## config.mk

```make
export PLATFORM = ihp-sg13g2
export DESIGN_NAME = mdu_rv32m_flat
export DESIGN_NICKNAME = d
export VERILOG_FILES = /design/src/rtl/mdu_pkg.sv /design/src/rtl/mdu_rv32m_if.sv /design/src/rtl/mdu_neg.sv /design/src/rtl/mdu_rv32m.sv /design/src/flat_wrapper.sv
export SDC_FILE = /design/constraint.sdc
export NUM_CORES = 1
export LEC_CHECK = 0
export CORE_ASPECT_RATIO = 1.5
export CORE_MARGIN = 30
export CORE_UTILIZATION = 65
export DETAILED_ROUTE_END_ITERATION = 16
export DONT_BUFFER_PORTS = 1
export PLACE_DENSITY = 0.82
export SLEW_MARGIN = 20
export SYNTH_ARGS = -nofsm -noshare
export SYNTH_HDL_FRONTEND = slang
export SYNTH_SLANG_ARGS = --single-unit
```

## constraint.sdc

```tcl
create_clock -name clk -period 4.55 [get_ports clk]
set_input_delay 0.2275 -clock clk [delete_from_list [all_inputs] [get_ports clk]]
set_output_delay 0.2275 -clock clk [all_outputs]
set_load 0.02 [all_outputs]
```

## src/rtl/mdu_pkg.sv

```systemverilog
// Shared constants for the RV32M multiply/divide unit: funct3 codes,
// FSM state encoding and the iteration count.
package mdu_pkg;

  localparam logic [2:0] F3_MUL    = 3'b000;
  localparam logic [2:0] F3_MULH   = 3'b001;
  localparam logic [2:0] F3_MULHSU = 3'b010;
  localparam logic [2:0] F3_MULHU  = 3'b011;
  localparam logic [2:0] F3_DIV    = 3'b100;
  localparam logic [2:0] F3_DIVU   = 3'b101;
  localparam logic [2:0] F3_REM    = 3'b110;
  localparam logic [2:0] F3_REMU   = 3'b111;

  localparam logic [5:0] N_ITER = 6'd32;

  typedef enum logic [1:0] {
    S_IDLE = 2'b00,
    S_RUN  = 2'b01,
    S_DONE = 2'b10
  } state_t;

endpackage

```

## src/rtl/mdu_rv32m_if.sv

```systemverilog
// Request/result bundle between the register file read stage, the MDU and
// the register file write port.
interface mdu_rv32m_if;

  logic        start;
  logic [2:0]  funct3;
  logic [31:0] src_a;
  logic [31:0] src_b;
  logic [4:0]  rd_in;
  logic        busy;
  logic        done;
  logic [4:0]  a3_out;
  logic [31:0] result;
  logic        we_out;

  modport master (
    output start, funct3, src_a, src_b, rd_in,
    input  busy, done, a3_out, result, we_out
  );

  modport slave (
    input  start, funct3, src_a, src_b, rd_in,
    output busy, done, a3_out, result, we_out
  );

endinterface

```

## src/rtl/mdu_neg.sv

```systemverilog
// Two's-complement negate, shared by operand magnitude conversion and
// result sign correction.
module mdu_neg #(
  parameter int WIDTH = 32
) (
  input  logic [WIDTH-1:0] a,
  output logic [WIDTH-1:0] y
);

  assign y = ~a + {{(WIDTH-1){1'b0}}, 1'b1};

endmodule

```

## src/rtl/mdu_rv32m.sv

```systemverilog
// Iterative RV32M multiply/divide unit: radix-2 shift-add multiply and
// restoring divide over 32 cycles, result delivered on a one-cycle write port.
module mdu_rv32m
  import mdu_pkg::*;
(
  input  logic       clk,
  input  logic       rst,
  mdu_rv32m_if.slave bus
);

  state_t      state_r, state_s;
  logic [5:0]  cnt_r, cnt_s;
  logic [63:0] acc_r, acc_s;
  logic [31:0] opb_r, opb_s;
  logic [2:0]  f3_r, f3_s;
  logic [4:0]  rd_r, rd_s;
  logic        neg_r, neg_s;
  logic        busy_r, busy_s;
  logic        done_r, done_s;
  logic        we_r, we_s;
  logic [4:0]  a3_r, a3_s;
  logic [31:0] result_r, result_s;

  logic        signed_a_s, signed_b_s, sign_a_s, sign_b_s;
  logic [31:0] neg_a_s, neg_b_s, mag_a_s, mag_b_s;
  logic        div_zero_s, div_ovf_s;
  logic [31:0] special_res_s;

  assign signed_a_s = (bus.funct3 == F3_MULH) || (bus.funct3 == F3_MULHSU) ||
                      (bus.funct3 == F3_DIV)  || (bus.funct3 == F3_REM);
  assign signed_b_s = (bus.funct3 == F3_MULH) || (bus.funct3 == F3_DIV) ||
                      (bus.funct3 == F3_REM);
  assign sign_a_s   = signed_a_s & bus.src_a[31];
  assign sign_b_s   = signed_b_s & bus.src_b[31];

  mdu_neg #(.WIDTH(32)) u_neg_a (.a(bus.src_a), .y(neg_a_s));
  mdu_neg #(.WIDTH(32)) u_neg_b (.a(bus.src_b), .y(neg_b_s));

  assign mag_a_s = sign_a_s ? neg_a_s : bus.src_a;
  assign mag_b_s = sign_b_s ? neg_b_s : bus.src_b;

  // Divide-by-zero and signed overflow finish at accept without iterating
  assign div_zero_s = bus.funct3[2] && (bus.src_b == 32'h0000_0000);
  assign div_ovf_s  = ((bus.funct3 == F3_DIV) || (bus.funct3 == F3_REM)) &&
                      (bus.src_a == 32'h8000_0000) && (bus.src_b == 32'hFFFF_FFFF);
  assign special_res_s = div_zero_s ? (bus.funct3[1] ? bus.src_a : 32'hFFFF_FFFF)
                                    : (bus.funct3[1] ? 32'h0000_0000 : 32'h8000_0000);

  logic [32:0] mul_sum_s;
  logic        div_ge_s;
  logic [31:0] div_diff_s;
  logic [63:0] step_s;

  // Multiply: acc = {partial product, multiplier}; divide: acc = {remainder, quotient}
  assign mul_sum_s  = {1'b0, acc_r[63:32]} + {1'b0, opb_r};
  assign div_ge_s   = acc_r[63:31] >= {1'b0, opb_r};
  assign div_diff_s = acc_r[62:31] - opb_r;
  assign step_s = f3_r[2]
                ? (div_ge_s ? {div_diff_s, acc_r[30:0], 1'b1} : {acc_r[62:0], 1'b0})
                : (acc_r[0] ? {mul_sum_s, acc_r[31:1]} : {1'b0, acc_r[63:1]});

  logic [63:0] corr_in_s, corr_neg_s, corr_s;
  logic [31:0] final_s;

  assign corr_in_s = !f3_r[2] ? step_s
                   : (f3_r[1] ? {32'h0000_0000, step_s[63:32]} : {32'h0000_0000, step_s[31:0]});

  mdu_neg #(.WIDTH(64)) u_neg_res (.a(corr_in_s), .y(corr_neg_s));

  assign corr_s  = neg_r ? corr_neg_s : corr_in_s;
  assign final_s = (f3_r[2] || (f3_r == F3_MUL)) ? corr_s[31:0] : corr_s[63:32];

  // Next-state, datapath and output-register logic
  always_comb begin
    state_s  = state_r;
    cnt_s    = cnt_r;
    acc_s    = acc_r;
    opb_s    = opb_r;
    f3_s     = f3_r;
    rd_s     = rd_r;
    neg_s    = neg_r;
    a3_s     = a3_r;
    result_s = result_r;
    done_s   = 1'b0;
    we_s     = 1'b0;
    case (state_r)
      S_IDLE: begin
        if (bus.start) begin
          f3_s  = bus.funct3;
          rd_s  = bus.rd_in;
          opb_s = mag_b_s;
          acc_s = {32'h0000_0000, mag_a_s};
          cnt_s = 6'd0;
          neg_s = (bus.funct3[2] && bus.funct3[1]) ? sign_a_s : (sign_a_s ^ sign_b_s);
          if (div_zero_s || div_ovf_s) begin
            state_s  = S_DONE;
            result_s = special_res_s;
            a3_s     = bus.rd_in;
            done_s   = 1'b1;
            we_s     = (bus.rd_in != 5'd0);
          end else begin
            state_s  = S_RUN;
          end
        end else begin
          state_s = S_IDLE;
        end
      end
      S_RUN: begin
        acc_s = step_s;
        cnt_s = cnt_r + 6'd1;
        if (cnt_r == (N_ITER - 6'd1)) begin
          state_s  = S_DONE;
          result_s = final_s;
          a3_s     = rd_r;
          done_s   = 1'b1;
          we_s     = (rd_r != 5'd0);
        end else begin
          state_s  = S_RUN;
        end
      end
      S_DONE:  state_s = S_IDLE;
      default: state_s = S_IDLE;
    endcase
    busy_s = (state_s != S_IDLE);
  end

  // State and output registers with synchronous reset
  always_ff @(posedge clk) begin
    if (rst) begin
      state_r  <= S_IDLE;
      cnt_r    <= 6'd0;
      acc_r    <= 64'h0;
      opb_r    <= 32'h0;
      f3_r     <= 3'b000;
      rd_r     <= 5'd0;
      neg_r    <= 1'b0;
      busy_r   <= 1'b0;
      done_r   <= 1'b0;
      we_r     <= 1'b0;
      a3_r     <= 5'd0;
      result_r <= 32'h0;
    end else begin
      state_r  <= state_s;
      cnt_r    <= cnt_s;
      acc_r    <= acc_s;
      opb_r    <= opb_s;
      f3_r     <= f3_s;
      rd_r     <= rd_s;
      neg_r    <= neg_s;
      busy_r   <= busy_s;
      done_r   <= done_s;
      we_r     <= we_s;
      a3_r     <= a3_s;
      result_r <= result_s;
    end
  end

  assign bus.busy   = busy_r;
  assign bus.done   = done_r;
  assign bus.we_out = we_r;
  assign bus.a3_out = a3_r;
  assign bus.result = result_r;

endmodule

```

## src/flat_wrapper.sv

```systemverilog
// flat-port wrapper written by rule: the top's interface ports become plain ports
module mdu_rv32m_flat import mdu_pkg::*;
  (clk, rst, bus_start, bus_funct3, bus_src_a, bus_src_b, bus_rd_in, bus_busy, bus_done, bus_a3_out, bus_result, bus_we_out);
  mdu_rv32m_if bus_i ();
  input  logic clk;
  input  logic rst;
  input wire logic [$bits(bus_i.start)-1:0] bus_start;
  input wire logic [$bits(bus_i.funct3)-1:0] bus_funct3;
  input wire logic [$bits(bus_i.src_a)-1:0] bus_src_a;
  input wire logic [$bits(bus_i.src_b)-1:0] bus_src_b;
  input wire logic [$bits(bus_i.rd_in)-1:0] bus_rd_in;
  output wire logic [$bits(bus_i.busy)-1:0] bus_busy;
  output wire logic [$bits(bus_i.done)-1:0] bus_done;
  output wire logic [$bits(bus_i.a3_out)-1:0] bus_a3_out;
  output wire logic [$bits(bus_i.result)-1:0] bus_result;
  output wire logic [$bits(bus_i.we_out)-1:0] bus_we_out;
  assign bus_i.start = bus_start;
  assign bus_i.funct3 = bus_funct3;
  assign bus_i.src_a = bus_src_a;
  assign bus_i.src_b = bus_src_b;
  assign bus_i.rd_in = bus_rd_in;
  assign bus_busy = bus_i.busy;
  assign bus_done = bus_i.done;
  assign bus_a3_out = bus_i.a3_out;
  assign bus_result = bus_i.result;
  assign bus_we_out = bus_i.we_out;
  mdu_rv32m u_core (.clk(clk), .rst(rst), .bus(bus_i));
endmodule
```

# Yosys cells after proc, flatten, opt, wreduce, memory -nomap -nowiden

Index checks and enable logic that the tools add are counted.

Input port bits: 75
Register bits after elaboration: 153

Reductions and logical operators: 22
Bitwise logic cells: 6
Magnitude comparators: 1
Add/subtract/negate cells: 6
Equality and inequality tests: 11
Mux-type cells: 37

Operators with widths:

| cell                                                                  | number |
|---|---|
| 64-bit two-way mux                                                    | 6 |
| 32-bit two-way mux                                                    | 10 |
| 64-bit one-hot mux with 2 select lines                                | 1 |
| 32-bit by 1-bit adder with 32-bit output, second input constant       | 2 |
| 64-bit by 1-bit adder with 64-bit output, second input constant       | 1 |
| 32-bit equality test, second input constant                           | 2 |
| 32-bit NOT                                                            | 2 |
| 64-bit NOT                                                            | 1 |
| 32-bit one-hot mux with 2 select lines                                | 1 |
| 32-bit by 32-bit adder with 33-bit output                             | 1 |
| 33-bit by 32-bit >= comparator with 1-bit output                      | 1 |
| 32-bit logical NOT                                                    | 1 |
| 32-bit subtractor                                                     | 1 |
| 5-bit two-way mux                                                     | 3 |
| 6-bit one-hot mux with 2 select lines                                 | 1 |
| 5-bit one-hot mux with 2 select lines                                 | 1 |
| 5-bit nonzero test                                                    | 2 |
| 1-bit logical OR                                                      | 8 |
| 1-bit two-way mux                                                     | 7 |
| 6-bit by 1-bit adder with 6-bit output, second input constant         | 1 |
| 3-bit equality test, second input constant                            | 2 |
| 6-bit by 5-bit equality test with 1-bit output, second input constant | 1 |
| 2-bit two-way mux                                                     | 3 |
| 6-bit two-way mux                                                     | 1 |
| 15 further kinds                                                      | 23 |

# Depth between registers and ports, before layout

Gate-level depths: netlist of run 1.

Depth in word-level cells: 11
Depth in mapped cells: 26

# Hierarchy

From an unflattened synthesis of run 1, not the netlist that was laid out.

Cell total of the unflattened synthesis: 2,655
Area total of the unflattened synthesis: 31,752.2 um2

By module, submodules not included:

| module                       | cells each | times used | seq. area each (um2) | area an instance (um2) |
|---|---|---|---|---|
| mdu_rv32m                    | 2,328      | 1          | 7,495.3              | 28,001.9 |
| mdu_neg (u_core.u_neg_res)   | 177        | 1          | 0.0                  | 1,899.6 |
| mdu_neg (u_core.u_neg_a ...) | 75         | 2          | 0.0                  | 925.3 |

# Worst setup path before layout of run 1

No wires, ideal clock.

Path kind: register to register
Start point: register u_core.acc_r[52]
End point: register u_core.result_r[17], in the netlist u_core.bus.result[17]
Slack: 1,258 ps
Period minus slack after synthesis: 3,292 ps
Arrival time: 3,163 ps
Cell stages (with the launch flop): 26
Setup time: 129 ps
Path through: dfrbpq_1 -> buf_8 -> nand2b_1 -> buf_4 -> nand4_1 -> buf_4 -> or4_1 -> buf_1 -> nor3_2 -> a221oi_1 -> buf_4 -> nand2b_1 -> buf_4 -> a221oi_1 -> nand4_1 -> buf_4 -> nor4_2 -> buf_8 -> and4_1 -> buf_1 -> and3_2 -> and4_1 -> buf_1 -> mux2_1 -> a221oi_1 -> a21oi_1

Cells in the longest elaborated chain, start to end: 11
Elaborated cells between the ends (all ways): 14
Classes of those cells: add/sub: 3; order compare: 1; mux: 9; bitwise: 1

Ends and longest elaborated chain:

| element                                                           | line                             | RTL |
|---|---|---|
| start, declared                                                   | mdu_rv32m.sv:13                  | `logic [63:0] acc_r, acc_s;` |
| start signal, assigned                                            | mdu_rv32m.sv:145                 | `acc_r <= acc_s;` |
| 32-bit by 32-bit adder with 33-bit output (tied with other cells) | mdu_rv32m.sv:55                  | `assign mul_sum_s = {1'b0, acc_r[63:32]} + {1'b0, opb_r};` |
| 64-bit two-way mux (on tied branches)                             | mdu_rv32m.sv:60, mdu_rv32m.sv:59 |  |
| 64-bit two-way mux *                                              | mdu_rv32m.sv:59                  | `? (div_ge_s ? {div_diff_s, acc_r[30:0], 1'b1} : {acc_r[62:0], 1'b0})` |
| 32-bit two-way mux                                                | mdu_rv32m.sv:66                  | `: (f3_r[1] ? {32'h0000_0000, step_s[63:32]} : {32'h0000_0000, step_s[31:0]});` |
| 64-bit two-way mux *                                              | mdu_rv32m.sv:65                  | `assign corr_in_s = !f3_r[2] ? step_s` |
| 64-bit NOT                                                        | mdu_neg.sv:10                    | `assign y = ~a + {{(WIDTH-1){1'b0}}, 1'b1};` |
| 64-bit by 1-bit adder with 64-bit output                          | mdu_neg.sv:10                    |  |
| 64-bit two-way mux *                                              | mdu_rv32m.sv:70                  | `assign corr_s = neg_r ? corr_neg_s : corr_in_s;` |
| 32-bit two-way mux *                                              | mdu_rv32m.sv:71                  | `assign final_s = (f3_r[2] \|\| (f3_r == F3_MUL)) ? corr_s[31:0] : corr_s[63:32];` |
| 32-bit two-way mux *                                              | mdu_rv32m.sv:111                 | `if (cnt_r == (N_ITER - 6'd1)) begin` |
| 32-bit one-hot mux with 2 select lines *                          | mdu_rv32m.sv:86                  | `case (state_r)` |
| end signal, assigned                                              | mdu_rv32m.sv:154                 | `result_r <= result_s;` |
| end, declared                                                     | mdu_rv32m.sv:22                  | `logic [31:0] result_r, result_s;` |

Every way passes the cells marked *; elsewhere a longest branch is shown, timed or not. The select of a mux whose other input is x is not followed.
A chain may end at the register's enable or synchronous reset.

# Worst setup path in the final report of run 1

Start point: register u_core.acc_r[33]
End point: register u_core.result_r[31], in the netlist u_core.bus.result[31]

Same word-level chain as after synthesis.

==> results of run 1 <==
==> cells by family after synthesis <==
kind of cell	count (synthesis)	synth area share, %
simple gates	1394	36.0
compound gates	740	21.6
buf+inv	477	11.1
xor+xnor	165	6.99
flops	153	21.9
mux	43	2.34
other cells	1	0.0212
==> power by group through the flow <==
stage / sequential [uW] / clock [uW] / combinational (uW)
final: 1960 / 2170 / 977
after CTS: 1950 / 2160 / 937
after floorplan: 1920 / 0 / 777
after detailed placement: 1970 / 0 / 924
after global placement: 1960 / 0 / 905
after global routing: 1960 / 2230 / 1050
==> worst paths after layout <==
path	from	to	slack, ps	cells after the start
max	u_core.acc_r[33]	u_core.bus.result[31]	300	17
min	rst	u_core.acc_r[27]	-1	1
min reg2reg	u_core.rd_r[1]	u_core.rd_r[1]	310	2
max reg2reg	u_core.acc_r[33]	u_core.bus.result[31]	300	17
==> per-layer routing <==
layer   vias up  GRT usage [%]  wire length (um)
Metal4       83           3.77             16900
Metal3     2074           21.5             40400
Metal2    10500           38.5             43000
Metal1    10300              -                 -
Metal5        -         0.0204               659
==> critical path, delay by kind of cell (launching register included) <==
kind                   cells  cell delay [ps]
flip-flops                 1              250
AND/OR/NAND/NOR            7             1830
multiplexers               1              160
AO/OA/AOI/OAI              7             1560
buffers and inverters      2              310
==> metrics by stage <==
stage,total power [uW],util (%)
after floorplan,2700,-
after global placement,2870,64.9
after detailed placement,2890,64.9
after CTS,5050,69.4
after global routing,5250,69.4
final,5100,69.4
==> placed cells by master, fill, tap and decap left out, types with 30 or more instances in the layout <==
| cell type | n |
|---|---|
| a22oi_1 | 56 |
| a21o_1 | 61 |
| or2_1 | 37 |
| mux2_1 | 42 |
| inv_1 | 91 |
| nand3_1 | 108 |
| a21oi_1 | 275 |
| xor2_1 | 49 |
| nor2_1 | 397 |
| nand2b_1 | 78 |
| buf_1 | 254 |
| buf_16 | 49 |
| or3_1 | 30 |
| and2_1 | 63 |
| o21ai_1 | 281 |
| a221oi_1 | 66 |
| xnor2_1 | 116 |
| nand4_1 | 74 |
| nor3_1 | 120 |
| nor4_1 | 39 |
| nand2_1 | 266 |
| tiehi | 153 |
| dfrbpq_1 | 153 |
| nor2b_1 | 77 |
==> registers in the layout, summed over array words and instances, names as in the netlist <==
name and count:
u_core.bus.a3_out 5, u_core.bus.we_out 1, u_core.f3_r 3, u_core.bus.done 1, u_core.bus.busy 1, u_core.rd_r 5, u_core.opb_r 32, u_core.neg_r 1
u_core.cnt_r 6, u_core.acc_r 64, u_core.state_r 2, u_core.bus.result 32
==> final cells by class <==
class | count | area (um2) | area share (%)
multi-input combinational | 2342 | 22900 | 63.3
sequential | 153 | 7500 | 20.7
clock inverter | 7 | 38.1 | 0.105
timing repair buffer | 263 | 1970 | 5.45
tie | 153 | 1110 | 3.06
inverter | 85 | 464 | 1.28
clock buffer | 49 | 2220 | 6.13
==> what timing repair did <==
action / 4_1_cts / 5_1_grt
setup buffers: 0 / 0
hold buffers: 6 / 0
resized for setup: 0 / 0
hold endpoints to repair: 6 / 0
==> key figures, run 1 <==
Outcome
  • Outcome: finished with violations
  • Violated checks: negative hold slack, max-fanout violations

Pwr
  • Worst VDD drop: 7.09 mV
  • Clk network pwr share: 42.5%
  • Int Pwr: 3790 uW
  • Comb power frac: 19.1%
  • Net Sw Frac: 25.7%
  • Reg power frac: 38.3%
  • Sw Pwr: 1310 uW
  • Pwr Density: 141 nW/um2
  • Lkg Pwr: 1.17 uW

STA
  • Setup violators final: 0
  • Hold Vio Cnt, Final: 1
  • Slew HR: 74.1%
  • Post-route worst setup slack: 302 ps
  • Worst hold margin: -1.08 ps
  • Sum Neg Setup Slack: 0 ps
  • Max Slew Vio Count: 0
  • RSZ-0062 raised after global routing: false
  • Max-fanout violation count: 1
  • Clock Skew: 6.46 ps
  • Fin crit share: 93.4%
  • Slew @ Worst Pin: 648 ps
  • Final Critical Period: 4250 ps
  • Fmax: 0.235 GHz

Yosys
  • Register area share after synthesis: 21.9%
  • Most used DFF post-synth: dfrbpq_1
  • Cell accounting for the most synthesized area: dfrbpq_1
  • Avg Inst Size Synth: 11.5 um2
  • Synth cell count leaders: nor2_1 (397), o21ai_1 (281), buf_1 (278)
  • Synth top area cells: dfrbpq_1 (22%), nor2_1 (8.4%), o21ai_1 (7.4%)
  • Post-Syn Instances: 2,973
  • Yosys top cell area share: 21.9%
  • Top-count cell post-synth: nor2_1
  • Synth warn: 1
  • Area of the mapped netlist: 34,300 um2
  • Synth Register Bits: 153
  • Netlist cell types: 40

Cells and area
  • Nets: 3,122
  • Finished Layout Cells: 3,052
  • Layout fillers: 2,716
  • P&R area growth vs syn: 5.80%
  • Final instance area: 36,200 um2
  • ANT cells: 0
  • Share of cells above drive strength 1: 2.65%

CTS
  • H-tree levels: 5
  • Worst-skew pair later-pin latency: 300 ps
  • Clk pin slew, worst setup/hold paths: 20 ps
  • Clock Path Buffers: 3
  • Root buffer cell: buf_16
  • TritonCTS clock tree: built
  • Total CTS buffers: 49
  • Clock Sink Count: 153

Detailed routing
  • Routed vias/inst: 7.51
  • Routed wire per std cell: 33.0 um
  • DR pass1 iterations: 5
  • Via count: 22,900
  • Initial drt markers: 2,619
  • Post-DRT Antenna Nets: 0
  • Final wirelength: 101,000 um
  • DRC violations left: 0

Setup path
  • Setup crit end kind: register
  • Worst EP required: 4710 ps
  • Crit-path max cell delay: 360 ps
  • Type of origin of the critical path: register
  • Most common cell on crit path: a221oi_1
  • Crit path DAT: 4410 ps
  • Slowest cell on crit path: nand4_1
  • Largest fanout on the critical path: 8
  • Critical path class: reg -> reg
  • Worst-path cell chain: inv_1 -> a221oi_1 -> a22oi_1 -> o21ai_1 -> a21o_1 -> a221oi_1 -> nand2b_1 -> a221oi_1 -> nand4_1 -> nor4_2 -> and4_1 -> nand3_1 -> buf_1 -> nor4_2 -> nand3_1 -> mux2_1 -> o21ai_1

Floorplan
  • Starting Density: 65.6%
  • Chip width: 247 um
  • Rows: 74
  • Die footprint: 84,400 um2
  • I/O Pins: 115
  • Std-Cell Core Area: 52,200 um2
  • Tap Count: 0
  • Die height: 341 um

Global route
  • Initial antenna violation count: 0
  • Gr usage total: 15.4%
  • Total grt overflow: 0
  • Largest net degree at the start of global routing: 133
  • Vias in the first global route: 20,400
  • First-pass GRT wire length: 150,000 um

Placed design
  • Global placement routability congestion: 0.687
  • Placed cells: 2,990
  • Area after DPL: 33,900 um2
  • Pre-CTS WS: 238 ps
  • DP HPWL: 82,100 um
  • Port Buffer Count: 0

Job
  • Max_cap viols: 0

Hold path
  • Hold/Removal Path Class: in -> reg
No activity file was read; power rests on OpenSTA's default activity.
==> run 2: changes to the inputs <==
CORE_UTILIZATION = 60   (was 65)
CTS_BUF_LIST = sg13g2_buf_16   (was default)
PLACE_DENSITY = 0.79   (was 0.82)
SETUP_SLACK_MARGIN = 0.2   (was default)
clock period = 3.85 ns   (was 4.55 ns; I/O delays follow)
==> run 2 against run 1 <==
The run still ends with negative hold slack, max-fanout violations unresolved. Hold slack got worse by 6.7 ps. Clock-buffer cell count did not move. First-iteration DRC count fell by 4.5%. Combinational power rose by 26%. Routed wire length rose by 3.4%. Sequential share of layout area fell by 0.57 points. Via count rose by 1.7%. Critical path type unchanged. Critical endpoint is now u_core.bus.result[19].
==> key figures, run 2 (synthesis results as in run 1) <==
STA
  • Max Slew Vio Count: 0 (unchanged)
  • Setup violators final: 0 (unchanged)
  • Max-fanout violation count: 1 (unchanged)
  • Hold Vio Cnt, Final: 2 (+1)
  • Fmax: 0.277 GHz (+18%)
  • Worst hold margin: -7.79 ps (-6.71 ps)
  • Slew @ Worst Pin: 525 ps (-123 ps)
  • Final Critical Period: 3610 ps (-636 ps)
  • Slew HR: 79.0% (+4.9 points)
  • Clock Skew: 16.9 ps (+10.5 ps)
  • Fin crit share: 93.8% (+0.46 points)
  • RSZ-0062 raised after global routing: true

Hold path
  • Worst hold stages: 1 (unchanged)
  • Hold/Removal Path Class: in -> reg

Setup path
  • CP top delay family: simple AND/OR/NAND/NOR gates
  • Stages on worst setup path: 21 (+4)
  • Setup crit end kind: register
  • Largest fanout on the critical path: 8 (unchanged)
  • Reg-to-reg slack, setup: 240 ps (-60 ps)
  • FF-to-FF path depth: 21 (+4)
  • WP buf/inv: 5 (+3)
  • Worst EP required: 4010 ps (-700 ps)
  • Slowest cell on crit path: and4_1
  • Critical path class: reg -> reg
  • Worst R2R End: u_core.bus.result[19]
  • Worst Setup SP: u_core.acc_r[43]
  • R2R Path Start: u_core.acc_r[43]
  • Worst-path cell chain: xor2_1 -> nor3_1 -> a22oi_1 -> nand4_1 -> a21o_1 -> a221oi_1 -> buf_2 -> buf_2 -> o21ai_1 -> nor4_2 -> nand4_1 -> buf_2 -> nor4_2 -> and4_1 -> and3_2 -> buf_1 -> nand3_1 -> buf_1 -> mux2_1 -> and3_1 -> nor3_1
  • Crit path DAT: 3770 ps (-640 ps)
  • Crit-path max cell delay: 270 ps (-90 ps)
  • Type of origin of the critical path: register
  • Most common cell on crit path: buf_2
  • Capture point of the worst path: u_core.bus.result[19]

Placed design
  • DP HPWL: 84,100 um (+2.3%)
  • Global placement routability congestion: 0.626 (-8.9%)
  • Port Buffer Count: 0 (unchanged)
  • Area after DPL: 34,500 um2 (+1.9%)

Pwr
  • Pwr Density: 164 nW/um2 (+16%)
  • Total power: 6110 uW (+20%)
  • Worst VDD drop: 37.3 mV (+430%)
  • Lkg Pwr: 1.39 uW (+19%)

Cells and area
  • Commonest non-fill, non-tap cell in the layout: nor2_1
  • Final instance area: 37,300 um2 (+2.8%)
  • Top reg by flops: u_core.acc_r
  • Max reg flops: 64 (unchanged)
  • Commonest non-fill, non-tap cells in the layout: nor2_1 (395), buf_1 (337), o21ai_1 (281)
  • Layout fillers: 3,039 (+12%)
  • ANT cells: 0 (unchanged)
  • Reg area: 7500 um2 (unchanged)
  • Share of cells above drive strength 1: 3.88% (+1.2 points)
  • Layout Utilization: 65.9% (-3.5 points)
  • P&R area growth vs syn: 8.80%
  • Nets: 3,237 (+3.7%)
  • Area occupied by multi-input gates: 23,000 um2 (+0.32%)

Detailed routing
  • Via count: 23,300 (+1.7%)
  • Routed vias/inst: 7.36 (-2.0%)
  • Initial drt markers: 2,502 (-4.5%)
  • Routed wire per std cell: 32.9 um (-0.38%)
  • DRC violations left: 0 (unchanged)
  • Final wirelength: 104,000 um (+3.4%)
  • Post-DRT Antenna Nets: 0 (unchanged)
  • DR pass1 iterations: 5 (unchanged)

CTS
  • H-tree levels: 5 (unchanged)
  • Total CTS buffers: 49 (unchanged)
  • Clock Path Buffers: 3 (unchanged)
  • TritonCTS clock tree: built
  • Root buffer cell: buf_16
  • Clock Sink Count: 153 (unchanged)
  • Clk pin slew, worst setup/hold paths: 20 ps (about the same)
  • Worst-skew pair later-pin latency: 310 ps (about the same)

Outcome
  • Outcome: finished with violations
  • Violated checks: negative hold slack, max-fanout violations

Global route
  • Largest net degree at the start of global routing: 114 (-14%)
  • First-pass GRT wire length: 153,000 um (+2.2%)
  • Gr usage total: 14.9% (-0.52 points)
  • Total grt overflow: 0 (unchanged)
  • Initial antenna violation count: 0 (unchanged)
  • Vias in the first global route: 20,900 (+2.4%)

Floorplan
  • Chip width: 255 um (+3.1%)
  • Tap Count: 0 (unchanged)
  • Std-Cell Core Area: 56,600 um2 (+8.3%)
  • I/O Pins: 115 (unchanged)
  • Starting Density: 60.5% (-5.0 points)
  • Rows: 77 (+4.1%)
  • Die height: 353 um (+3.4%)
  • Die footprint: 90,000 um2 (+6.6%)

Job
  • Max_cap viols: 0 (unchanged)
[run 2: changes by cell type in the layout (fill, tap and decap cells not counted), moves of 2 or more]
| cell | change |
|---|---|
| nor4_2 | +3 |
| buf_2 | +24 |
| nor3_1 | -3 |
| nor3_2 | +3 |
| nor4_1 | -3 |
| dlygate4sd3_1 | +3 |
| nor2_2 | +2 |
| buf_1 | +83 |
| buf_4 | +4 |
| nor2_1 | -2 |
[run 2: worst min path at each step]
| stage | startpoint | slack (ps) | endpoint |
|---|---|---|---|
| 2_1_floorplan | u_core.f3_r[0] | 280 | u_core.f3_r[0] |
| 3_3_place_gp | u_core.rd_r[4] | 300 | u_core.rd_r[4] |
| 3_5_place_dp | u_core.acc_r[8] | 310 | u_core.acc_r[8] |
| 4_1_cts | rst | 20 | u_core.bus.done |
| 5_1_grt | rst | 5 | u_core.bus.done |
| 6_report | rst | -8 | u_core.bus.done |
[run 2: per-stage QoR]
| step | setup TNS, ps | setup WS [ps] | hold slack (ps) | std cells |
|---|---|---|---|---|
| floorplan | 0 | 558 | 279 | 3125 |
| finish | 0 | 238 | -7.79 | 3167 |
| detailed placement | -6880 | -370 | 307 | 3074 |
| CTS | 0 | 206 | 18.4 | 3139 |
| global placement | -5240 | -320 | 303 | 3074 |
| global route | 0 | 66.9 | 4.90 | 3167 |
[run 2: power breakdown]
group          switching, uW  total [uW]  internal [uW]
logic                    801        1230            427
clock network            723        2570           1850
registers               65.9        2310           2250
total                   1590        6110           4520
[run 2: what timing repair did]
item / 4_1_cts / 5_1_grt
gates resized for setup: 1 / 19
endpoints found under the setup margin: 24 / 34
pin swaps: 0 / 25
setup buffers: 0 / 25
hold buffers: 9 / 0
endpoints found under the hold margin: 28 / 0
gates cloned: 0 / 0
[run 2: final cells by class]
type / count / area share, %
Multi-Input combinational cell: 2342 / 61.7
Sequential cell: 153 / 20.1
Timing Repair Buffer: 378 / 7.85
Clock buffer: 49 / 5.96
Tie cell: 153 / 2.98
Inverter: 85 / 1.25
Clock inverter: 7 / 0.102
[run 2: metal layers]
metal / vias to the layer above / global-route usage [%] / routed length [um]
Metal1: 10500 / - / -
Metal2: 10600 / 36.6 / 43900
Metal3: 2083 / 20.8 / 41500
Metal4: 51 / 4.41 / 18500
Metal5: - / 0 / 268
==> run 3: changes to the inputs <==
CORE_ASPECT_RATIO = 1.1   (was 1.5)
==> run 3 against run 2 <==
The run still ends with negative hold slack, max-fanout violations unresolved. Setup slack gained 33 ps. Clock power is essentially flat. Maximum frequency grew 0.93%. Cell count is essentially flat. Largest cell class unchanged.
==> key figures, run 3 (synthesis results as in run 1) <==
Pwr
  • Lkg Pwr: 1.40 uW (+0.88%)
  • Total power: 6100 uW (-0.19%)
  • Pwr Density: 164 nW/um2 (-0.25%)
  • Worst VDD drop: 3.19 mV (-91%)

Setup path
  • Slowest cell on crit path: a221oi_1
  • Worst Setup SP: u_core.opb_r[22]
  • Setup crit end kind: register
  • Worst-path cell chain: buf_1 -> nor2b_1 -> a21oi_1 -> a221oi_1 -> o21ai_1 -> nand2b_2 -> buf_1 -> a221oi_1 -> a221oi_1 -> a21o_1 -> nand4_1 -> buf_2 -> nor4_2 -> buf_2 -> and4_1 -> nand2_1 -> nor3_2 -> mux2_1 -> o21ai_1 -> buf_2 -> a21oi_1
  • R2R Path Start: u_core.opb_r[22]
  • Type of origin of the critical path: register
  • Critical path class: reg -> reg
  • Worst EP required: 4020 ps (about the same)
  • Crit path DAT: 3750 ps (-20 ps)
  • Crit-path max cell delay: 260 ps (about the same)
  • Largest fanout on the critical path: 7 (-1)

Global route
  • Total grt overflow: 0 (unchanged)
  • Largest net degree at the start of global routing: 133 (+17%)
  • Vias in the first global route: 20,900 (+0.14%)
  • First-pass GRT wire length: 152,000 um (-0.65%)
  • Gr usage total: 14.6% (-0.29 points)
  • Initial antenna violation count: 0 (unchanged)

Detailed routing
  • DR WL Metal4: 16,300 um (-12%)
  • Routed wire per std cell: 32.4 um (-1.5%)
  • Final wirelength: 103,000 um (-1.6%)
  • Initial drt markers: 2,584 (+3.3%)
  • Via count: 23,400 (+0.43%)
  • DR pass1 iterations: 5 (unchanged)
  • Routed vias/inst: 7.40 (+0.53%)
  • Metal2 wire length: 43,700 um (-0.61%)
  • Post-DRT Antenna Nets: 0 (unchanged)
  • DRC violations left: 0 (unchanged)
  • Metal3 wire length: 41,200 um (-0.74%)

Cells and area
  • Commonest non-fill, non-tap cells in the layout: nor2_1 (395), buf_1 (330), o21ai_1 (281)
  • Layout fillers: 3,019 (-0.66%)
  • Final instance area: 37,300 um2 (about the same)
  • ANT cells: 0 (unchanged)
  • P&R area growth vs syn: 8.87% (about the same)
  • Commonest non-fill, non-tap cell in the layout: nor2_1
  • Nets: 3,234 (-0.093%)
  • Top reg by flops: u_core.acc_r
  • Max reg flops: 64 (unchanged)
  • Share of cells above drive strength 1: 4.30% (+0.41 points)

Floorplan
  • Std-Cell Core Area: 56,800 um2 (+0.32%)
  • Die height: 311 um (-12%)
  • Rows: 66 (-14%)
  • Chip width: 288 um (+13%)
  • Starting Density: 60.3% (-0.19 points)
  • I/O Pins: 115 (unchanged)
  • Die footprint: 89,400 um2 (-0.62%)
  • Tap Count: 0 (unchanged)

CTS
  • Total CTS buffers: 49 (unchanged)
  • Worst-skew pair later-pin latency: 300 ps (about the same)
  • H-tree levels: 5 (unchanged)
  • Clock Sink Count: 153 (unchanged)
  • Clk pin slew, worst setup/hold paths: 20 ps (about the same)
  • Root buffer cell: buf_16
  • Clock Path Buffers: 3 (unchanged)
  • TritonCTS clock tree: built

STA
  • Max Slew Vio Count: 0 (unchanged)
  • Fmax: 0.279 GHz (+0.93%)
  • Clock Skew: 7.88 ps (-9.04 ps)
  • Slew HR: 76.2% (-2.8 points)
  • Slew @ Worst Pin: 597 ps (+71.4 ps)
  • Hold Vio Cnt, Final: 12 (+10)
  • Fin crit share: 93.0% (-0.86 points)
  • Worst hold margin: -17.1 ps (-9.36 ps)
  • Setup violators final: 0 (unchanged)
  • Max-fanout violation count: 1 (unchanged)
  • RSZ-0062 raised after global routing: true
  • Final Critical Period: 3580 ps (-33.2 ps)

Hold path
  • Hold/Removal Path Class: in -> reg
  • Hold_sp: rst

Outcome
  • Outcome: finished with violations
  • Violated checks: negative hold slack, max-fanout violations

Job
  • Max_cap viols: 0 (unchanged)

Placed design
  • Area after DPL: 34,300 um2 (-0.53%)
  • Global placement routability congestion: 0.599 (-4.4%)
  • DP HPWL: 82,700 um (-1.7%)
  • Port Buffer Count: 0 (unchanged)
==> run 3: final timing paths <==
path / to / slack, ps / cells past startpoint
min reg2reg: u_core.rd_r[2] / 320 / 2
max reg2reg: u_core.bus.result[3] / 270 / 21
min: u_core.acc_r[61] / -20 / 1
max: u_core.bus.result[3] / 270 / 21
==> run 3: through the flow <==
| step | utilization, % | worst slack (ps) | hold WS [ps] | TNS, ps | instances |
|---|---|---|---|---|---|
| 2_1_floorplan | - | 558 | 279 | 0 | 3125 |
| 3_3_place_gp | 60.5 | -444 | 300 | -8540 | 3051 |
| 3_5_place_dp | 60.5 | -454 | 307 | -8840 | 3051 |
| 4_1_cts | 64.9 | 235 | 11.3 | 0 | 3122 |
| 5_1_grt | 65.7 | 58.9 | 32.4 | 0 | 3164 |
| 6_report | 65.7 | 271 | -17.1 | 0 | 3164 |
==> run 3: final cells by class <==
type,instances,area [um2],area share [%]
Tie cell,153,1110,2.98
Clock inverter,7,38.1,0.102
Sequential cell,153,7500,20.1
Inverter,85,470,1.26
Multi-Input combinational cell,2342,23000,61.8
Timing Repair Buffer,375,2910,7.79
Clock buffer,49,2220,5.96
==> run 3: timing repair <==
item                                    4_1_cts  5_1_grt
setup buffers                                 6       42
hold buffers                                  9        0
gates resized for setup                       4       28
endpoints found under the setup margin       34       32
hold endpoints to repair                      9        0
pin swaps                                     4       40
==> run 3: worst max-delay path, delay by kind of cell (launching register included) <==
family	cells	cell delay (ps)
compound gates	8	1350
simple gates	7	960
buf+inv	5	750
flops	1	210
mux	1	190
==> run 3: routing by layer <==
| metal | track usage [%] | up-vias | part of all wire [%] |
|---|---|---|---|
| Metal3 | 21.2 | 2198 | 40 |
| Metal5 | 0.369 | - | 1.3 |
| Metal2 | 36.0 | 10600 | 43 |
| Metal1 | - | 10500 | - |
| Metal4 | 2.34 | 108 | 16 |
==> run 3: power by group <==
part	total, uW	internal, uW	switching [uW]
Combinational	1230	430	798
Clock	2560	1850	712
Sequential	2310	2250	65.7
Total	6100	4520	1580
